## src/rtl/pri_pkg.sv

```systemverilog
// Shared types and helpers for the priority encoder/decoder pair.
package pri_pkg;

  localparam int CNT_W = 8;

  typedef enum logic [1:0] {
    IDLE  = 2'd0,
    DRIVE = 2'd1,
    GAP   = 2'd2
  } state_e;

  function automatic logic [3:0] onehot4(input logic [1:0] idx);
    onehot4 = 4'b0001 << idx;
  endfunction

endpackage

```

## src/rtl/pri_dec_cnt.sv

```systemverilog
// Loadable down-counter that saturates at zero instead of wrapping.
module pri_dec_cnt
  import pri_pkg::*;
(
  input  logic             clk,
  input  logic             rst,
  input  logic             load_i,
  input  logic [CNT_W-1:0] load_val_i,
  input  logic             dec_i,
  output logic             zero_o
);

  localparam logic [CNT_W-1:0] CNT_ONE = CNT_W'(1);

  logic [CNT_W-1:0] cnt_q, cnt_d;

  // Load has priority over decrement.
  always_comb begin
    cnt_d = cnt_q;
    if (load_i) begin
      cnt_d = load_val_i;
    end else if (dec_i && (cnt_q != '0)) begin
      cnt_d = cnt_q - CNT_ONE;
    end
  end

  always_ff @(posedge clk or posedge rst) begin
    if (rst) begin
      cnt_q <= '0;
    end else begin
      cnt_q <= cnt_d;
    end
  end

  assign zero_o = (cnt_q == '0);

endmodule

```

## src/rtl/pri_dec_2to4_seq.sv

```systemverilog
// Sequenced 2-to-4 decoder: stretched one-hot strobe per accepted index, then a guard gap.
// Optional sticky overrun flag is built when PRI_DEC_OVERRUN_EN is defined.
module pri_dec_2to4_seq
  import pri_pkg::*;
#(
  parameter int unsigned HOLD_CYC = 4,
  parameter int unsigned GAP_CYC  = 1
) (
  input  logic       clk,
  input  logic       rst,
  input  logic       valid,
  input  logic [1:0] a,
  output logic       ready,
  output logic [3:0] y,
  output logic       busy,
  output logic       done
`ifdef PRI_DEC_OVERRUN_EN
  ,
  output logic       overrun
`endif
);

  localparam logic [CNT_W-1:0] HOLD_LD = CNT_W'(HOLD_CYC - 1);
  localparam logic [CNT_W-1:0] GAP_LD  = (GAP_CYC == 0) ? '0 : CNT_W'(GAP_CYC - 1);

  state_e           state_q, state_d;
  logic [1:0]       idx_q, idx_d;
  logic [3:0]       y_q, y_d;
  logic             done_q, done_d;
  logic             cnt_load, cnt_dec, cnt_zero;
  logic [CNT_W-1:0] cnt_load_val;

  pri_dec_cnt u_cnt (
    .clk       (clk),
    .rst       (rst),
    .load_i    (cnt_load),
    .load_val_i(cnt_load_val),
    .dec_i     (cnt_dec),
    .zero_o    (cnt_zero)
  );

  // y_d follows state_d so the strobe comes straight from a flop.
  always_comb begin
    state_d      = state_q;
    idx_d        = idx_q;
    y_d          = 4'b0000;
    done_d       = 1'b0;
    cnt_load     = 1'b0;
    cnt_dec      = 1'b0;
    cnt_load_val = HOLD_LD;
    case (state_q)
      IDLE: begin
        if (valid) begin
          idx_d        = a;
          cnt_load     = 1'b1;
          cnt_load_val = HOLD_LD;
          y_d          = onehot4(a);
          state_d      = DRIVE;
        end
      end
      DRIVE: begin
        if (cnt_zero) begin
          done_d = 1'b1;
          if (GAP_CYC == 0) begin
            state_d = IDLE;
          end else begin
            cnt_load     = 1'b1;
            cnt_load_val = GAP_LD;
            state_d      = GAP;
          end
        end else begin
          cnt_dec = 1'b1;
          y_d     = onehot4(idx_q);
        end
      end
      GAP: begin
        if (cnt_zero) begin
          state_d = IDLE;
        end else begin
          cnt_dec = 1'b1;
        end
      end
      default: state_d = IDLE;
    endcase
  end

  always_ff @(posedge clk or posedge rst) begin
    if (rst) begin
      state_q <= IDLE;
      idx_q   <= 2'd0;
      y_q     <= 4'b0000;
      done_q  <= 1'b0;
    end else begin
      state_q <= state_d;
      idx_q   <= idx_d;
      y_q     <= y_d;
      done_q  <= done_d;
    end
  end

  assign ready = (state_q == IDLE);
  assign busy  = (state_q == DRIVE) || (state_q == GAP);
  assign y     = y_q;
  assign done  = done_q;

`ifdef PRI_DEC_OVERRUN_EN
  logic overrun_q;

  // Sticky: flags a source that swapped its index while we were not ready.
  always_ff @(posedge clk or posedge rst) begin
    if (rst) begin
      overrun_q <= 1'b0;
    end else if (valid && !ready && (a != idx_q)) begin
      overrun_q <= 1'b1;
    end
  end

  assign overrun = overrun_q;
`endif

endmodule

```

## config.mk

```make
export PLATFORM = asap7
export DESIGN_NAME = pri_dec_2to4_seq
export DESIGN_NICKNAME = d
export VERILOG_FILES = /design/src/rtl/pri_pkg.sv /design/src/rtl/pri_dec_cnt.sv /design/src/rtl/pri_dec_2to4_seq.sv
export SDC_FILE = /design/constraint.sdc
export NUM_CORES = 1
export LEC_CHECK = 0
export ABC_AREA = 1
export BUFFER_PORTS_ARGS = -buffer_cell BUFx4_ASAP7_75t_R
export CAP_MARGIN = 20
export CORE_MARGIN = 2
export CORE_UTILIZATION = 52
export CORNER = TC
export DETAILED_ROUTE_END_ITERATION = 10
export GPL_TIMING_DRIVEN = 0
export PLACE_DENSITY = 0.78
export SYNTH_ARGS = -nofsm -noshare
export SYNTH_HDL_FRONTEND = slang
export SYNTH_SLANG_ARGS = --single-unit
```

## constraint.sdc

```tcl
# times in ps, capacitances in fF
create_clock -name clk -period 210 [get_ports clk]
set_input_delay 10.5 -clock clk [delete_from_list [all_inputs] [get_ports clk]]
set_output_delay 10.5 -clock clk [all_outputs]
set_load 0.5 [all_outputs]
```

# Yosys cells after proc, flatten, opt, wreduce, memory -nomap -nowiden
# Cells that the tools add are included.
# op_classes
addsub	1
eq_ne	5
shift	2
n_mux	17
n_reduce_logical	9
# ops
op	count
$mux 8	2
$mux 2	5
$logic_not 8->1	1
$mux 4	2
$pmux 4 s2	1
$reduce_bool 8->1	1
$shl 1x2->4 const A	2
$sub 8x1->8 const B	1
$ne 2x2->1 const B	3
$pmux 2 s3	1
$mux 1	5
$reduce_and 3->1	1
$eq 2x1->1 const B	1
$eq 2x2->1 const B	1
$logic_not 2->1	1
$pmux 1 s2	1
$reduce_and 2->1	1
$reduce_bool 2->1	1
$reduce_or 2->1	1
$logic_and 1x1->1	1
$logic_or 1x1->1	1
# totals
regBits	17
in_bits	5

# Depth between registers and ports, before layout
# Gate-level depths: netlist of run 1.
# depth
ltp_word	6
mapped_depth	7
depth_no_buf	7

# Hierarchy
# From an unflattened synthesis of run 1, not the netlist that was laid out.
# hier_totals
hier_cells	141
hier_area_um2	17.758
# by_module_without_submodules
mod	instances	cells_each	area_each_um2	seq_area_each_um2
pri_dec_cnt	1	77	9.944	3.033
pri_dec_2to4_seq	1	64	7.815	3.412

# Worst setup path after synthesis of run 1
# No wires, ideal clock.
# synth_timing
path_kind	flip-flop to flip-flop
from	reg u_cnt.cnt_q[5]
to	reg u_cnt.cnt_q[2]
setup_time_ps	21.8
arrival_ps	220.4
path_slack_ps	-32.3
stages_incl_launch_ff	7
path_cell_list	DFFASRHQNx1 > NAND2x2 > NOR2x1 > AOI21x1 > NAND2x1 > AND2x2 > NOR2x2
# synth_between
elab_chain_len	5
elab_cells_between_ends	9
classes_between	mux: 5; reduce/logical: 4
# synth_rtl
item	line	source
start, declared	pri_dec_cnt.sv:15	logic [CNT_W-1:0] cnt_q, cnt_d;
start signal, assigned	pri_dec_cnt.sv:31	cnt_q <= cnt_d;
$logic_not 8->1	pri_dec_cnt.sv:35	assign zero_o = (cnt_q == '0);
$mux 1	pri_dec_2to4_seq.sv:62, pri_dec_2to4_seq.sv:77	
$mux 1	-	
$logic_and 1x1->1	pri_dec_cnt.sv:22	end else if (dec_i && (cnt_q != '0)) begin
$reduce_bool 2->1 (no source line)	-	
# Parallel ways exist; a longest one is shown, timed or not.
# A chain may end at the register's enable or synchronous reset.

# Worst setup path after layout of run 1
# layout_timing
from	reg state_q[0]
to	reg u_cnt.cnt_q[2]
# layout_between
elab_chain_len	5
elab_cells_between_ends	9
classes_between	eq/ne: 2; mux: 3; reduce/logical: 4
# layout_rtl
item	line	source
start, declared	pri_dec_2to4_seq.sv:26	state_e state_q, state_d;
start signal, assigned	pri_dec_2to4_seq.sv:94	state_q <= state_d;
$eq 2x1->1 / $eq 2x2->1 (equally long branches)	pri_dec_2to4_seq.sv:51	case (state_q)
$reduce_or 2->1 (no source line)	-	
$mux 1	-	
$logic_and 1x1->1	pri_dec_cnt.sv:22	
$reduce_bool 2->1 (no source line)	-	
# Parallel ways exist; a longest one is shown, timed or not.

==> metrics.txt, run 1 <==
# TYPE chip_impl_metric gauge
chip_impl_metric{name="peakVddDrop",unit="mV"} 16.92
chip_impl_metric{name="design_power_total",unit="mW"} 0.7573
chip_impl_metric{name="detail_routed_via_count_per_cell",unit=""} 5.467
chip_impl_metric{name="hold_viol_final",unit=""} 0
chip_impl_metric{name="gpl.final_weighted_congestion",unit=""} 0.4972
chip_impl_metric{name="drv_cap",unit=""} 0
chip_impl_metric{name="synthToLayoutAreaGrowth",unit="%"} 43.59
chip_impl_metric{name="via_count_of_the_first_global_routing_pass",unit=""} 1061
chip_impl_metric{name="detailed_place_hpwl",unit="µm"} 181.2
chip_impl_metric{name="wire_length_of_the_first_global_routing_pass",unit="µm"} 470
chip_impl_metric{name="h-tree-depth",unit=""} 1
chip_impl_metric{name="number_of_diodes_added_for_antenna_fixing",unit=""} 0
chip_impl_metric{name="cp.arrival",unit="ps"} 264
chip_impl_metric{name="yosysWarnings",unit=""} 1
chip_impl_metric{name="synth.yosys.seq_area_share",unit="%"} 42.62
chip_impl_metric{name="drive_gt1_share",unit="%"} 41.86
chip_impl_metric{name="net_count_reported_at_finish",unit=""} 178
chip_impl_metric{name="synthDominantCellAreaShare",unit="%"} 42.62
chip_impl_metric{name="firstDrtPassIters",unit=""} 3
chip_impl_metric{name="ratio_of_final_minimum_period_to_clock_period",unit="%"} 110.6
chip_impl_metric{name="worstMarginPinSlew",unit="ps"} 143.2
chip_impl_metric{name="detailroute.wirelength.m4",unit="µm"} 24
chip_impl_metric{name="grt_start_max_net_pins",unit=""} 18
chip_impl_metric{name="clk_transition_reported_paths",unit="ps"} 33
chip_impl_metric{name="finalClockSkew",unit="ps"} 3.529
chip_impl_metric{name="dpl_worst_slack",unit="ps"} -42.03
chip_impl_metric{name="total_switching_power",unit="mW"} 0.3354
chip_impl_metric{name="finalWorstSetupSlack",unit="ps"} -22.28
chip_impl_metric{name="synth-async-reset-ratio",unit="%"} 100.0
chip_impl_info{name="crit_type",value="flip-flop to flip-flop"} 1
chip_impl_metric{name="cts_max_path_buffers",unit=""} 2
chip_impl_metric{name="synth_cell_types",unit=""} 20
chip_impl_metric{name="synth_area",unit="µm²"} 15.12
chip_impl_metric{name="leftover_overflow_at_the_end_of_global_routing",unit=""} 0
chip_impl_metric{name="route.vias.total",unit=""} 1148
chip_impl_info{name="worstHoldPathType",value="input pin to asynchronous set/reset pin"} 1
chip_impl_metric{name="tritoncts.num_buffers",unit=""} 3
chip_impl_info{name="cts-root-buf",value="BUFx2"} 1
chip_impl_info{name="setup.worst_path.start_class",value="flip-flop"} 1
chip_impl_metric{name="combPwrFrac",unit="%"} 67.7
chip_impl_metric{name="required",unit="ps"} 242
chip_impl_metric{name="max_clock_freq",unit="MHz"} 4305
chip_impl_metric{name="tritoncts_num_sinks",unit=""} 17
chip_impl_metric{name="route.detailed.drc",unit=""} 0
chip_impl_info{name="synthTopCellsByArea",value="DFFASRHQNx1 43%, OAI21x1 6.9%, NAND2x1 6.4%, INVx1 5.5%, AOI21x1 5.4%"} 1
chip_impl_metric{name="seq_power_share",unit="%"} 23.4
chip_impl_metric{name="grtUsageTotal",unit="%"} 3.995
chip_impl_metric{name="start_util",unit="%"} 55.69
chip_impl_metric{name="wl_m3",unit="µm"} 184
chip_impl_metric{name="critical_path.max_fanout",unit=""} 4
chip_impl_metric{name="postSynthRegisterBits",unit=""} 17
chip_impl_metric{name="timing.final.crit_period",unit="ps"} 232.3
chip_impl_metric{name="dieHeight",unit="µm"} 9.392
chip_impl_metric{name="timing.final.setup_violations",unit=""} 9
chip_impl_metric{name="dieArea",unit="µm²"} 88.21
chip_impl_metric{name="ratio_of_total_power_to_cell_area",unit="nW/µm²"} 34890
chip_impl_metric{name="design.portCount",unit=""} 12
chip_impl_metric{name="wirelength_m2",unit="µm"} 119
chip_impl_metric{name="syn-mean-instance-area",unit="µm²"} 0.1362
chip_impl_metric{name="total_leakage_power",unit="nW"} 17.07
chip_impl_metric{name="drv_slew",unit=""} 0
chip_impl_metric{name="final_cells",unit=""} 210
chip_impl_info{name="post-synth-top-area-cell",value="DFFASRHQNx1"} 1
chip_impl_metric{name="worst_hold_check_slack",unit="ps"} 0.7869
chip_impl_metric{name="drt-total-wl",unit="µm"} 334
chip_impl_metric{name="floorplan.core_area",unit="µm²"} 27.15
chip_impl_info{name="worst_setup_path_end_kind",value="flip-flop"} 1
chip_impl_metric{name="dieWidth",unit="µm"} 9.392
chip_impl_metric{name="drt-wirelength-per-cell",unit="µm"} 1.590
chip_impl_metric{name="p_sw_share",unit="%"} 44.28
chip_impl_metric{name="antenna_left",unit=""} 0
chip_impl_metric{name="post-place-cells",unit=""} 176
chip_impl_metric{name="core.rowCount",unit=""} 19
chip_impl_metric{name="cellInternalPower",unit="mW"} 0.4219
chip_impl_info{name="cts_tree",value="done"} 1
chip_impl_metric{name="dr.first_iter.drc_count",unit=""} 48
chip_impl_info{name="yosys_most_used_dff",value="DFFASRHQNx1"} 1
chip_impl_metric{name="clock_network_fraction_of_total_power",unit="%"} 9.0
chip_impl_metric{name="insertion_delay",unit="ps"} 46
chip_impl_info{name="failed_checks",value="negative setup slack"} 1
chip_impl_info{name="status",value="finished, violations left"} 1
chip_impl_metric{name="max-slew-margin-rel",unit="%"} 55.23
chip_impl_info{name="rsz0062_at_grt",value="yes"} 1
chip_impl_metric{name="portBuffers",unit=""} 11
chip_impl_metric{name="post_synth_inst_count",unit=""} 111
[repair_timing]
item	in CTS	in global routing
setup buffers	19	9
hold buffers	2	0
gates resized for setup	6	5
endpoints found under the setup margin	15	15
pin swaps	10	10
endpoints found under the hold margin	5	0
[cell usage after synthesis, drive strengths merged, types with 2 or more instances]
cell type  count
DFFASRHQN     17
NOR3           3
NAND2         15
OA21           2
NOR2          14
AO21           8
AND3           2
AND2           3
OR3            4
AOI21          7
OAI21          9
INV           23
[power groups by stage]
stage,combinational [mW],sequential [mW],clock (mW)
6_report,0.513,0.177,0.0679
3_3_place_gp,0.351,0.189,0
2_1_floorplan,0.302,0.186,0
5_1_grt,0.532,0.179,0.0712
4_1_cts,0.461,0.176,0.0660
3_5_place_dp,0.354,0.190,0
[state kept, by name, indices dropped and copies added, names as in the netlist]
signal	flops
u_cnt.cnt_q	8
done	1
idx_q	2
y	4
state_q	2
[cell type report]
cell class | count | area (µm²)
buffer | 1 | 0.1458
clock buffer | 4 | 0.4228
fill | 128 | 5.438
inverter | 23 | 1.166
multi-input combinational | 69 | 7.742
sequential | 17 | 6.444
tap | 38 | 1.108
tie | 17 | 0.7436
timing repair buffer | 41 | 3.937
[placed cells by master, fill, tap and decap left out]
master	instances
AND3x1	2
TIEHIx1	17
NOR2x2	7
DFFASRHQNx1	17
OR3x1	4
BUFx3	25
INVx1	16
AND2x4	1
NAND3x1	1
AO21x2	1
NOR3x1	2
INVx2	6
BUFx10	1
AO21x1	7
AOI21x1	7
XNOR2x2	1
BUFx2	5
NAND2x1	11
BUFx6f	5
AND2x2	2
NOR3x2	1
NAND2x2	4
BUFx4	10
OAI21x1	9
OA21x2	2
INVx6	1
NOR2x1	7
[per-layer routing]
metal	part of all wire [%]	vias up	GRT usage, %
M1	-	447	-
M2	36	635	8.625
M3	55	55	8.382
M4	7.2	11	1.423
M5	1.8	0	0.8368
M6	0	0	0
M7	0	-	0
[critical path: stages, from the launching register on]
cell	delay (ps)
DFFASRHQNx1	82
INVx2	16
NOR2x2	17
NOR2x2	15
AOI21x1	30
NAND2x1	19
AND2x2	27
NOR2x2	9
[logic make-up after synthesis]
kind of cell	count (synthesis)	share of synthesized area [%]
buf+inv	24	7.618
compound gates	26	18.32
other cells	1	0.2893
xor+xnor	1	1.061
simple gates	42	30.09
flops	17	42.62
[worst paths after layout]
| check | cells past startpoint | slack [ps] | to | from |
|---|---|---|---|---|
| worst max register to register | 7 | -22 | u_cnt.cnt_q[2] | state_q[0] |
| worst max-delay path | 7 | -22 | u_cnt.cnt_q[2] | state_q[0] |
| worst min-delay path | 2 | 0.8 | y[3] | rst |
| worst min register to register | 2 | 90 | y[1] | idx_q[1] |
| max in group asynchronous | 2 | 182 | u_cnt.cnt_q[1] | rst |
| min in group clk | 4 | 5 | y[0] | a[0] |
[per-stage QoR]
| step | area (µm²) | util [%] | TNS (ps) |
|---|---|---|---|
| after detailed placement | 18.18 | 66.97 | -297.1 |
| after floorplan | 15.95 | - | -146.1 |
| after CTS | 20.79 | 76.58 | -150.4 |
| after global placement | 18.18 | 66.97 | -278.0 |
| final | 21.71 | 79.97 | -175.5 |
| after global routing | 21.71 | 79.97 | -252.9 |
(Power assumes the default switching activity.)
==> run 2: changes to the inputs <==
--- a/config.mk
+++ b/config.mk
@@ -14,6 +14,7 @@
 export DETAILED_ROUTE_END_ITERATION = 10
 export GPL_TIMING_DRIVEN = 0
 export PLACE_DENSITY = 0.78
+export REMOVE_ABC_BUFFERS = 1
 export SYNTH_ARGS = -nofsm -noshare
 export SYNTH_HDL_FRONTEND = slang
 export SYNTH_SLANG_ARGS = --single-unit
==> run 2 against run 1 <==
The run still ends with negative setup slack unresolved. Critical path depth stayed put. Non-clock buffer count is 7 lower. Cell area decreased by 2.9%. Clock power down 4.3%. Setup slack got worse by 5.9 ps. Combinational power decreased by 6.4%. Clock-buffer cell count is the same. Sequential share of layout area grew 0.88 points. Critical path type unchanged. Largest power group unchanged.
==> metrics.txt, run 2 (synthesis gave the netlist of run 1 again) <==
# TYPE chip_impl_metric gauge
chip_impl_metric{name="grt_start_max_net_pins",unit=""} 18
chip_impl_metric{name="floorplan.core_area",unit="µm²"} 27.15
chip_impl_metric{name="drt-wirelength-per-cell",unit="µm"} 1.310
chip_impl_metric{name="drt-total-wl",unit="µm"} 266
chip_impl_metric{name="synthToLayoutAreaGrowth",unit="%"} 39.45
chip_impl_metric{name="total_leakage_power",unit="nW"} 16.02
chip_impl_metric{name="design.portCount",unit=""} 12
chip_impl_metric{name="seq_power_share",unit="%"} 24.4
chip_impl_metric{name="p_sw_share",unit="%"} 43.72
chip_impl_metric{name="drive_gt1_share",unit="%"} 39.39
chip_impl_info{name="worst_setup_path_end_kind",value="flip-flop"} 1
chip_impl_metric{name="wl_m3",unit="µm"} 136
chip_impl_info{name="cts-root-buf",value="BUFx2"} 1
chip_impl_info{name="cts_tree",value="done"} 1
chip_impl_metric{name="h-tree-depth",unit=""} 1
chip_impl_metric{name="finalClockSkew",unit="ps"} 4.542
chip_impl_metric{name="combPwrFrac",unit="%"} 66.5
chip_impl_metric{name="wirelength_m2",unit="µm"} 102
chip_impl_metric{name="finalSetupTns",unit="ps"} -259.8
chip_impl_metric{name="leftover_overflow_at_the_end_of_global_routing",unit=""} 0
chip_impl_info{name="worstHoldPathType",value="input pin to asynchronous set/reset pin"} 1
chip_impl_metric{name="insertion_delay",unit="ps"} 45
chip_impl_metric{name="route.vias.total",unit=""} 1052
chip_impl_metric{name="via_count_of_the_first_global_routing_pass",unit=""} 1048
chip_impl_metric{name="net_count_reported_at_finish",unit=""} 171
chip_impl_metric{name="portBuffers",unit=""} 11
chip_impl_metric{name="number_of_diodes_added_for_antenna_fixing",unit=""} 0
chip_impl_metric{name="dr.first_iter.drc_count",unit=""} 27
chip_impl_metric{name="cp.arrival",unit="ps"} 266
chip_impl_info{name="layout_common_cells",value="18 x INVx1, 18 x BUFx3, 17 x DFFASRHQNx1, 17 x TIEHIx1"} 1
chip_impl_metric{name="dpl_worst_slack",unit="ps"} -49.77
chip_impl_metric{name="max-slew-margin-rel",unit="%"} 55.85
chip_impl_metric{name="wire_length_of_the_first_global_routing_pass",unit="µm"} 456
chip_impl_metric{name="required",unit="ps"} 238
chip_impl_info{name="crit_type",value="flip-flop to flip-flop"} 1
chip_impl_metric{name="antenna_left",unit=""} 0
chip_impl_metric{name="core.rowCount",unit=""} 19
chip_impl_metric{name="tritoncts_num_sinks",unit=""} 17
chip_impl_metric{name="placement.cell_area",unit="µm²"} 17.96
chip_impl_metric{name="drv_slew",unit=""} 0
chip_impl_metric{name="detailed_place_hpwl",unit="µm"} 186.5
chip_impl_metric{name="start_util",unit="%"} 55.69
chip_impl_metric{name="ratio_of_total_power_to_cell_area",unit="nW/µm²"} 34190
chip_impl_metric{name="worstMarginPinSlew",unit="ps"} 141.3
chip_impl_metric{name="design_power_total",unit="mW"} 0.7209
chip_impl_metric{name="timing.final.setup_violations",unit=""} 14
chip_impl_metric{name="firstDrtPassIters",unit=""} 2
chip_impl_metric{name="detailroute.wirelength.m4",unit="µm"} 21
chip_impl_metric{name="drv_cap",unit=""} 0
chip_impl_metric{name="final_cell_area",unit="µm²"} 21.08
chip_impl_metric{name="tritoncts.num_buffers",unit=""} 3
chip_impl_metric{name="detail_routed_via_count_per_cell",unit=""} 5.182
chip_impl_metric{name="largest_register_ffs",unit=""} 8
chip_impl_metric{name="ratio_of_final_minimum_period_to_clock_period",unit="%"} 113.4
chip_impl_info{name="rsz0062_at_grt",value="yes"} 1
chip_impl_metric{name="critical_path.max_fanout",unit=""} 4
chip_impl_metric{name="cellInternalPower",unit="mW"} 0.4057
chip_impl_metric{name="max_clock_freq",unit="MHz"} 4198
chip_impl_metric{name="dieHeight",unit="µm"} 9.392
chip_impl_metric{name="gpl.final_weighted_congestion",unit=""} 0.4866
chip_impl_metric{name="peakVddDrop",unit="mV"} 15.49
chip_impl_metric{name="timing.final.crit_period",unit="ps"} 238.2
chip_impl_metric{name="clk_transition_reported_paths",unit="ps"} 31
chip_impl_metric{name="cts_max_path_buffers",unit=""} 2
chip_impl_metric{name="dieWidth",unit="µm"} 9.392
chip_impl_metric{name="finalWorstSetupSlack",unit="ps"} -28.21
chip_impl_metric{name="clock_network_fraction_of_total_power",unit="%"} 9.0
chip_impl_info{name="status",value="finished, violations left"} 1
chip_impl_info{name="top_register",value="u_cnt.cnt_q"} 1
chip_impl_info{name="failed_checks",value="negative setup slack"} 1
chip_impl_info{name="setup.worst_path.start_class",value="flip-flop"} 1
chip_impl_metric{name="utilization",unit="%"} 77.66
chip_impl_metric{name="total_switching_power",unit="mW"} 0.3152
chip_impl_metric{name="hold_viol_final",unit=""} 0
chip_impl_metric{name="grtUsageTotal",unit="%"} 3.866
chip_impl_metric{name="dieArea",unit="µm²"} 88.21
chip_impl_metric{name="route.detailed.drc",unit=""} 0
## run 2: what timing repair did
action                                  in CTS  in global routing
endpoints found under the setup margin      15                 15
gates resized for setup                      6                  5
hold endpoints to repair                     5                  0
pin swaps                                    8                  7
setup buffers                               14                  9
hold buffers                                 2                  0
## run 2: worst paths after layout
path                                      from  cells after the start             end  slack [ps]
min in group clk                          a[0]                      4            y[2]           9
max in group asynchronous                  rst                      2        idx_q[0]         180
worst max register to register      state_q[1]                      7  u_cnt.cnt_q[2]         -28
worst min-delay path                       rst                      2  u_cnt.cnt_q[6]           1
worst min register to register  u_cnt.cnt_q[3]                      2  u_cnt.cnt_q[3]          81
worst max-delay path                state_q[1]                      7  u_cnt.cnt_q[2]         -28
## run 2: power groups by stage
stage          sequential, mW  clock, mW  combinational (mW)
6_report                0.176     0.0650               0.480
5_1_grt                 0.178     0.0685               0.504
4_1_cts                 0.177     0.0656               0.432
3_5_place_dp            0.191          0               0.348
3_3_place_gp            0.189          0               0.344
2_1_floorplan           0.186          0               0.294
## run 2: final cells by class
class / count / area (µm²)
multi-input combinational: 69 / 7.815
sequential: 17 / 6.444
fill: 126 / 6.065
timing repair buffer: 35 / 3.470
tap: 38 / 1.108
inverter: 23 / 1.079
tie: 17 / 0.7436
clock buffer: 4 / 0.4228
## run 2: layer usage
| metal | vias to the layer above | GRT usage [%] | share of wire, % |
|---|---|---|---|
| M7 | - | 0 | 0 |
| M6 | 0 | 0 | 0 |
| M5 | 0 | 1.023 | 2.3 |
| M4 | 7 | 1.331 | 7.9 |
| M3 | 46 | 8.175 | 51 |
| M2 | 565 | 8.117 | 38 |
| M1 | 434 | - | - |
## run 2: stage by stage
stage	hold slack, ps	cells
5_1_grt	4.671	203
4_1_cts	2.707	195
2_1_floorplan	18.41	126
3_5_place_dp	46.55	175
3_3_place_gp	46.37	175
6_report	1.420	203
## run 2: critical path, cell delays in order, from the launching register on
cell,delay (ps)
DFFASRHQNx1,77
BUFx3,30
NOR2x2,14
NOR2x2,15
AOI21x1,30
NAND2x1,18
AND2x2,25
NOR2x2,10
==> run 3: changes to the inputs <==
--- a/config.mk
+++ b/config.mk
@@ -13,8 +13,10 @@
 export CORNER = TC
 export DETAILED_ROUTE_END_ITERATION = 10
 export GPL_TIMING_DRIVEN = 0
+export HOLD_SLACK_MARGIN = 2.0
 export PLACE_DENSITY = 0.78
 export REMOVE_ABC_BUFFERS = 1
+export SETUP_SLACK_MARGIN = 50.0
 export SYNTH_ARGS = -nofsm -noshare
 export SYNTH_HDL_FRONTEND = slang
 export SYNTH_SLANG_ARGS = --single-unit
==> run 3 against run 2 <==
The flow still finishes with violations (negative setup slack). Clock-buffer cell count did not move. Register-to-register slack is essentially flat. Cell area rose by 0.35%. Critical path type unchanged. Largest power group unchanged. Highest routed layer unchanged.
==> metrics.txt, run 3 (synthesis gave the netlist of run 1 again) <==
# TYPE chip_impl_metric gauge
chip_impl_info{name="layout_common_cells",value="20 x BUFx3, 18 x INVx1, 17 x DFFASRHQNx1, 17 x TIEHIx1, 10 x NAND2x1"} 1
chip_impl_metric{name="dpl_worst_slack",unit="ps"} -49.77
chip_impl_info{name="setup.worst_path.start_class",value="flip-flop"} 1
chip_impl_metric{name="clk_transition_reported_paths",unit="ps"} 31
chip_impl_metric{name="portBuffers",unit=""} 11
chip_impl_metric{name="start_util",unit="%"} 55.69
chip_impl_metric{name="dr.first_iter.drc_count",unit=""} 19
chip_impl_metric{name="required",unit="ps"} 238
chip_impl_metric{name="cts_max_path_buffers",unit=""} 2
chip_impl_info{name="r2r_start",value="state_q[1]"} 1
chip_impl_metric{name="leftover_overflow_at_the_end_of_global_routing",unit=""} 0
chip_impl_metric{name="detailed_place_hpwl",unit="µm"} 186.5
chip_impl_info{name="slowest_stage_cell_crit_path",value="DFFASRHQNx1"} 1
chip_impl_info{name="crit-reg2reg-capture",value="u_cnt.cnt_q[2]"} 1
chip_impl_metric{name="net_count_reported_at_finish",unit=""} 172
chip_impl_metric{name="peakVddDrop",unit="mV"} 16.08
chip_impl_info{name="most_common_library_cell_in_the_layout_ignoring_fill_and_taps",value="BUFx3"} 1
chip_impl_metric{name="total_leakage_power",unit="nW"} 16.07
chip_impl_info{name="cts_tree",value="done"} 1
chip_impl_metric{name="drive_gt1_share",unit="%"} 39.76
chip_impl_info{name="cp_cell_sequence",value="BUFx3 > NOR2x2 > NOR2x2 > AOI21x1 > NAND2x1 > AND2x2 > NOR2x2"} 1
chip_impl_metric{name="worst_r2r_path_depth",unit=""} 7
chip_impl_metric{name="h-tree-depth",unit=""} 1
chip_impl_metric{name="largest_register_ffs",unit=""} 8
chip_impl_metric{name="firstDrtPassIters",unit=""} 3
chip_impl_metric{name="finalClockSkew",unit="ps"} 3.982
chip_impl_metric{name="finalWorstSetupSlack",unit="ps"} -27.96
chip_impl_metric{name="insertion_delay",unit="ps"} 45
chip_impl_metric{name="timing.final.setup_violations",unit=""} 15
chip_impl_metric{name="antenna_left",unit=""} 0
chip_impl_metric{name="timing.final.crit_period",unit="ps"} 238.0
chip_impl_metric{name="peak_per_stage_delay_on_the_critical_path",unit="ps"} 77
chip_impl_metric{name="hold_viol_final",unit=""} 0
chip_impl_metric{name="drt-total-wl",unit="µm"} 269
chip_impl_metric{name="critical_path_cell_count",unit=""} 7
chip_impl_metric{name="detail_routed_via_count_per_cell",unit=""} 5.279
chip_impl_info{name="top_register",value="u_cnt.cnt_q"} 1
chip_impl_metric{name="dieArea",unit="µm²"} 88.21
chip_impl_metric{name="placement.cell_area",unit="µm²"} 17.96
chip_impl_metric{name="core.rowCount",unit=""} 19
chip_impl_metric{name="drv_cap",unit=""} 0
chip_impl_metric{name="route.vias.total",unit=""} 1077
chip_impl_info{name="critical_path.top_delay_family",value="simple AND/OR/NAND/NOR gates"} 1
chip_impl_metric{name="ratio_of_final_minimum_period_to_clock_period",unit="%"} 113.3
chip_impl_metric{name="number_of_diodes_added_for_antenna_fixing",unit=""} 0
chip_impl_metric{name="grtUsageTotal",unit="%"} 3.874
chip_impl_metric{name="cp.buffers_inverters",unit=""} 1
chip_impl_metric{name="post-place-cells",unit=""} 175
chip_impl_metric{name="cp.arrival",unit="ps"} 266
chip_impl_metric{name="critical_path.max_fanout",unit=""} 4
chip_impl_metric{name="drv_slew",unit=""} 0
chip_impl_metric{name="final_cells",unit=""} 204
chip_impl_metric{name="design.portCount",unit=""} 12
chip_impl_info{name="crit_path_frequent_cell",value="NOR2x2"} 1
chip_impl_metric{name="via_count_of_the_first_global_routing_pass",unit=""} 1050
chip_impl_metric{name="gpl.final_weighted_congestion",unit=""} 0.4866
chip_impl_metric{name="dieWidth",unit="µm"} 9.392
chip_impl_metric{name="floorplan.core_area",unit="µm²"} 27.15
chip_impl_info{name="worstHoldPathType",value="input pin to asynchronous set/reset pin"} 1
chip_impl_metric{name="ratio_of_total_power_to_cell_area",unit="nW/µm²"} 34320
chip_impl_metric{name="tritoncts.num_buffers",unit=""} 3
chip_impl_metric{name="worstMarginPinSlew",unit="ps"} 143.2
chip_impl_info{name="rsz0062_at_grt",value="yes"} 1
chip_impl_metric{name="dieHeight",unit="µm"} 9.392
chip_impl_info{name="failed_checks",value="negative setup slack"} 1
chip_impl_metric{name="drt-wirelength-per-cell",unit="µm"} 1.319
chip_impl_info{name="cts-root-buf",value="BUFx2"} 1
chip_impl_metric{name="utilization",unit="%"} 77.93
chip_impl_metric{name="synthToLayoutAreaGrowth",unit="%"} 39.93
chip_impl_metric{name="final_cell_area",unit="µm²"} 21.16
chip_impl_metric{name="max_clock_freq",unit="MHz"} 4202
chip_impl_metric{name="max-slew-margin-rel",unit="%"} 55.25
chip_impl_info{name="crit_type",value="flip-flop to flip-flop"} 1
chip_impl_metric{name="grt_start_max_net_pins",unit=""} 18
chip_impl_info{name="worst_setup_path_end_kind",value="flip-flop"} 1
chip_impl_metric{name="tritoncts_num_sinks",unit=""} 17
chip_impl_info{name="status",value="finished, violations left"} 1
chip_impl_metric{name="wire_length_of_the_first_global_routing_pass",unit="µm"} 457
chip_impl_metric{name="setup.reg_to_reg.worst_slack",unit="ps"} -28
chip_impl_metric{name="route.detailed.drc",unit=""} 0
-- run 3: cell count changes in the layout (fill, tap and decap cells not counted), sizes merged --
cell / previous run / this run
BUF: 39 / 40
-- run 3: metal layers --
layer / track usage, % / wire length, µm / part of all wire [%] / vias up
M4: 1.331 / 22 / 8.2 / 8
M1: - / - / - / 435
M3: 8.244 / 140 / 52 / 52
M7: 0 / 0 / 0 / -
M5: 1.023 / 8 / 3.0 / 0
M2: 8.076 / 98 / 36 / 582
M6: 0 / 0 / 0 / 0
-- run 3: per-stage QoR --
stage	hold slack (ps)	power, mW	setup TNS (ps)
2_1_floorplan	18.41	0.4804	-252.3
3_3_place_gp	46.37	0.5324	-425.3
3_5_place_dp	46.55	0.5385	-459.8
4_1_cts	2.707	0.6775	-247.3
5_1_grt	3.475	0.7562	-358.3
6_report	1.752	0.7261	-249.9
-- run 3: final cells by class --
cell class	count	area, µm²
clock buffers	4	0.4228
fillers	123	5.992
inverters	23	1.079
multi-input cells	69	7.815
flip-flops and latches	17	6.444
well taps	38	1.108
tie cells	17	0.7436
repair buffers	36	3.543
-- run 3: worst max path at each step --
stage                   start  slack (ps)             end
5_1_grt            state_q[1]         -36  u_cnt.cnt_q[2]
4_1_cts            state_q[1]         -27  u_cnt.cnt_q[2]
3_3_place_gp   u_cnt.cnt_q[0]         -47  u_cnt.cnt_q[2]
6_report           state_q[1]         -28  u_cnt.cnt_q[2]
3_5_place_dp   u_cnt.cnt_q[5]         -50  u_cnt.cnt_q[2]
2_1_floorplan  u_cnt.cnt_q[0]         -33  u_cnt.cnt_q[2]
-- run 3: power breakdown --
group	internal [mW]	switching, mW	leakage [nW]
Sequential	0.140	0.0367	2.75
Clock	0.0346	0.0305	0.512
Combinational	0.235	0.249	12.8
Total	0.409	0.317	16.1
-- run 3: repair_timing --
item / CTS / global route
endpoints found under the hold margin: 5 / 0
hold buffers: 2 / 0
setup buffers: 14 / 9
cloned: 0 / 0
pin swaps: 8 / 7
resized for setup: 8 / 5
endpoints found under the setup margin: 19 / 19
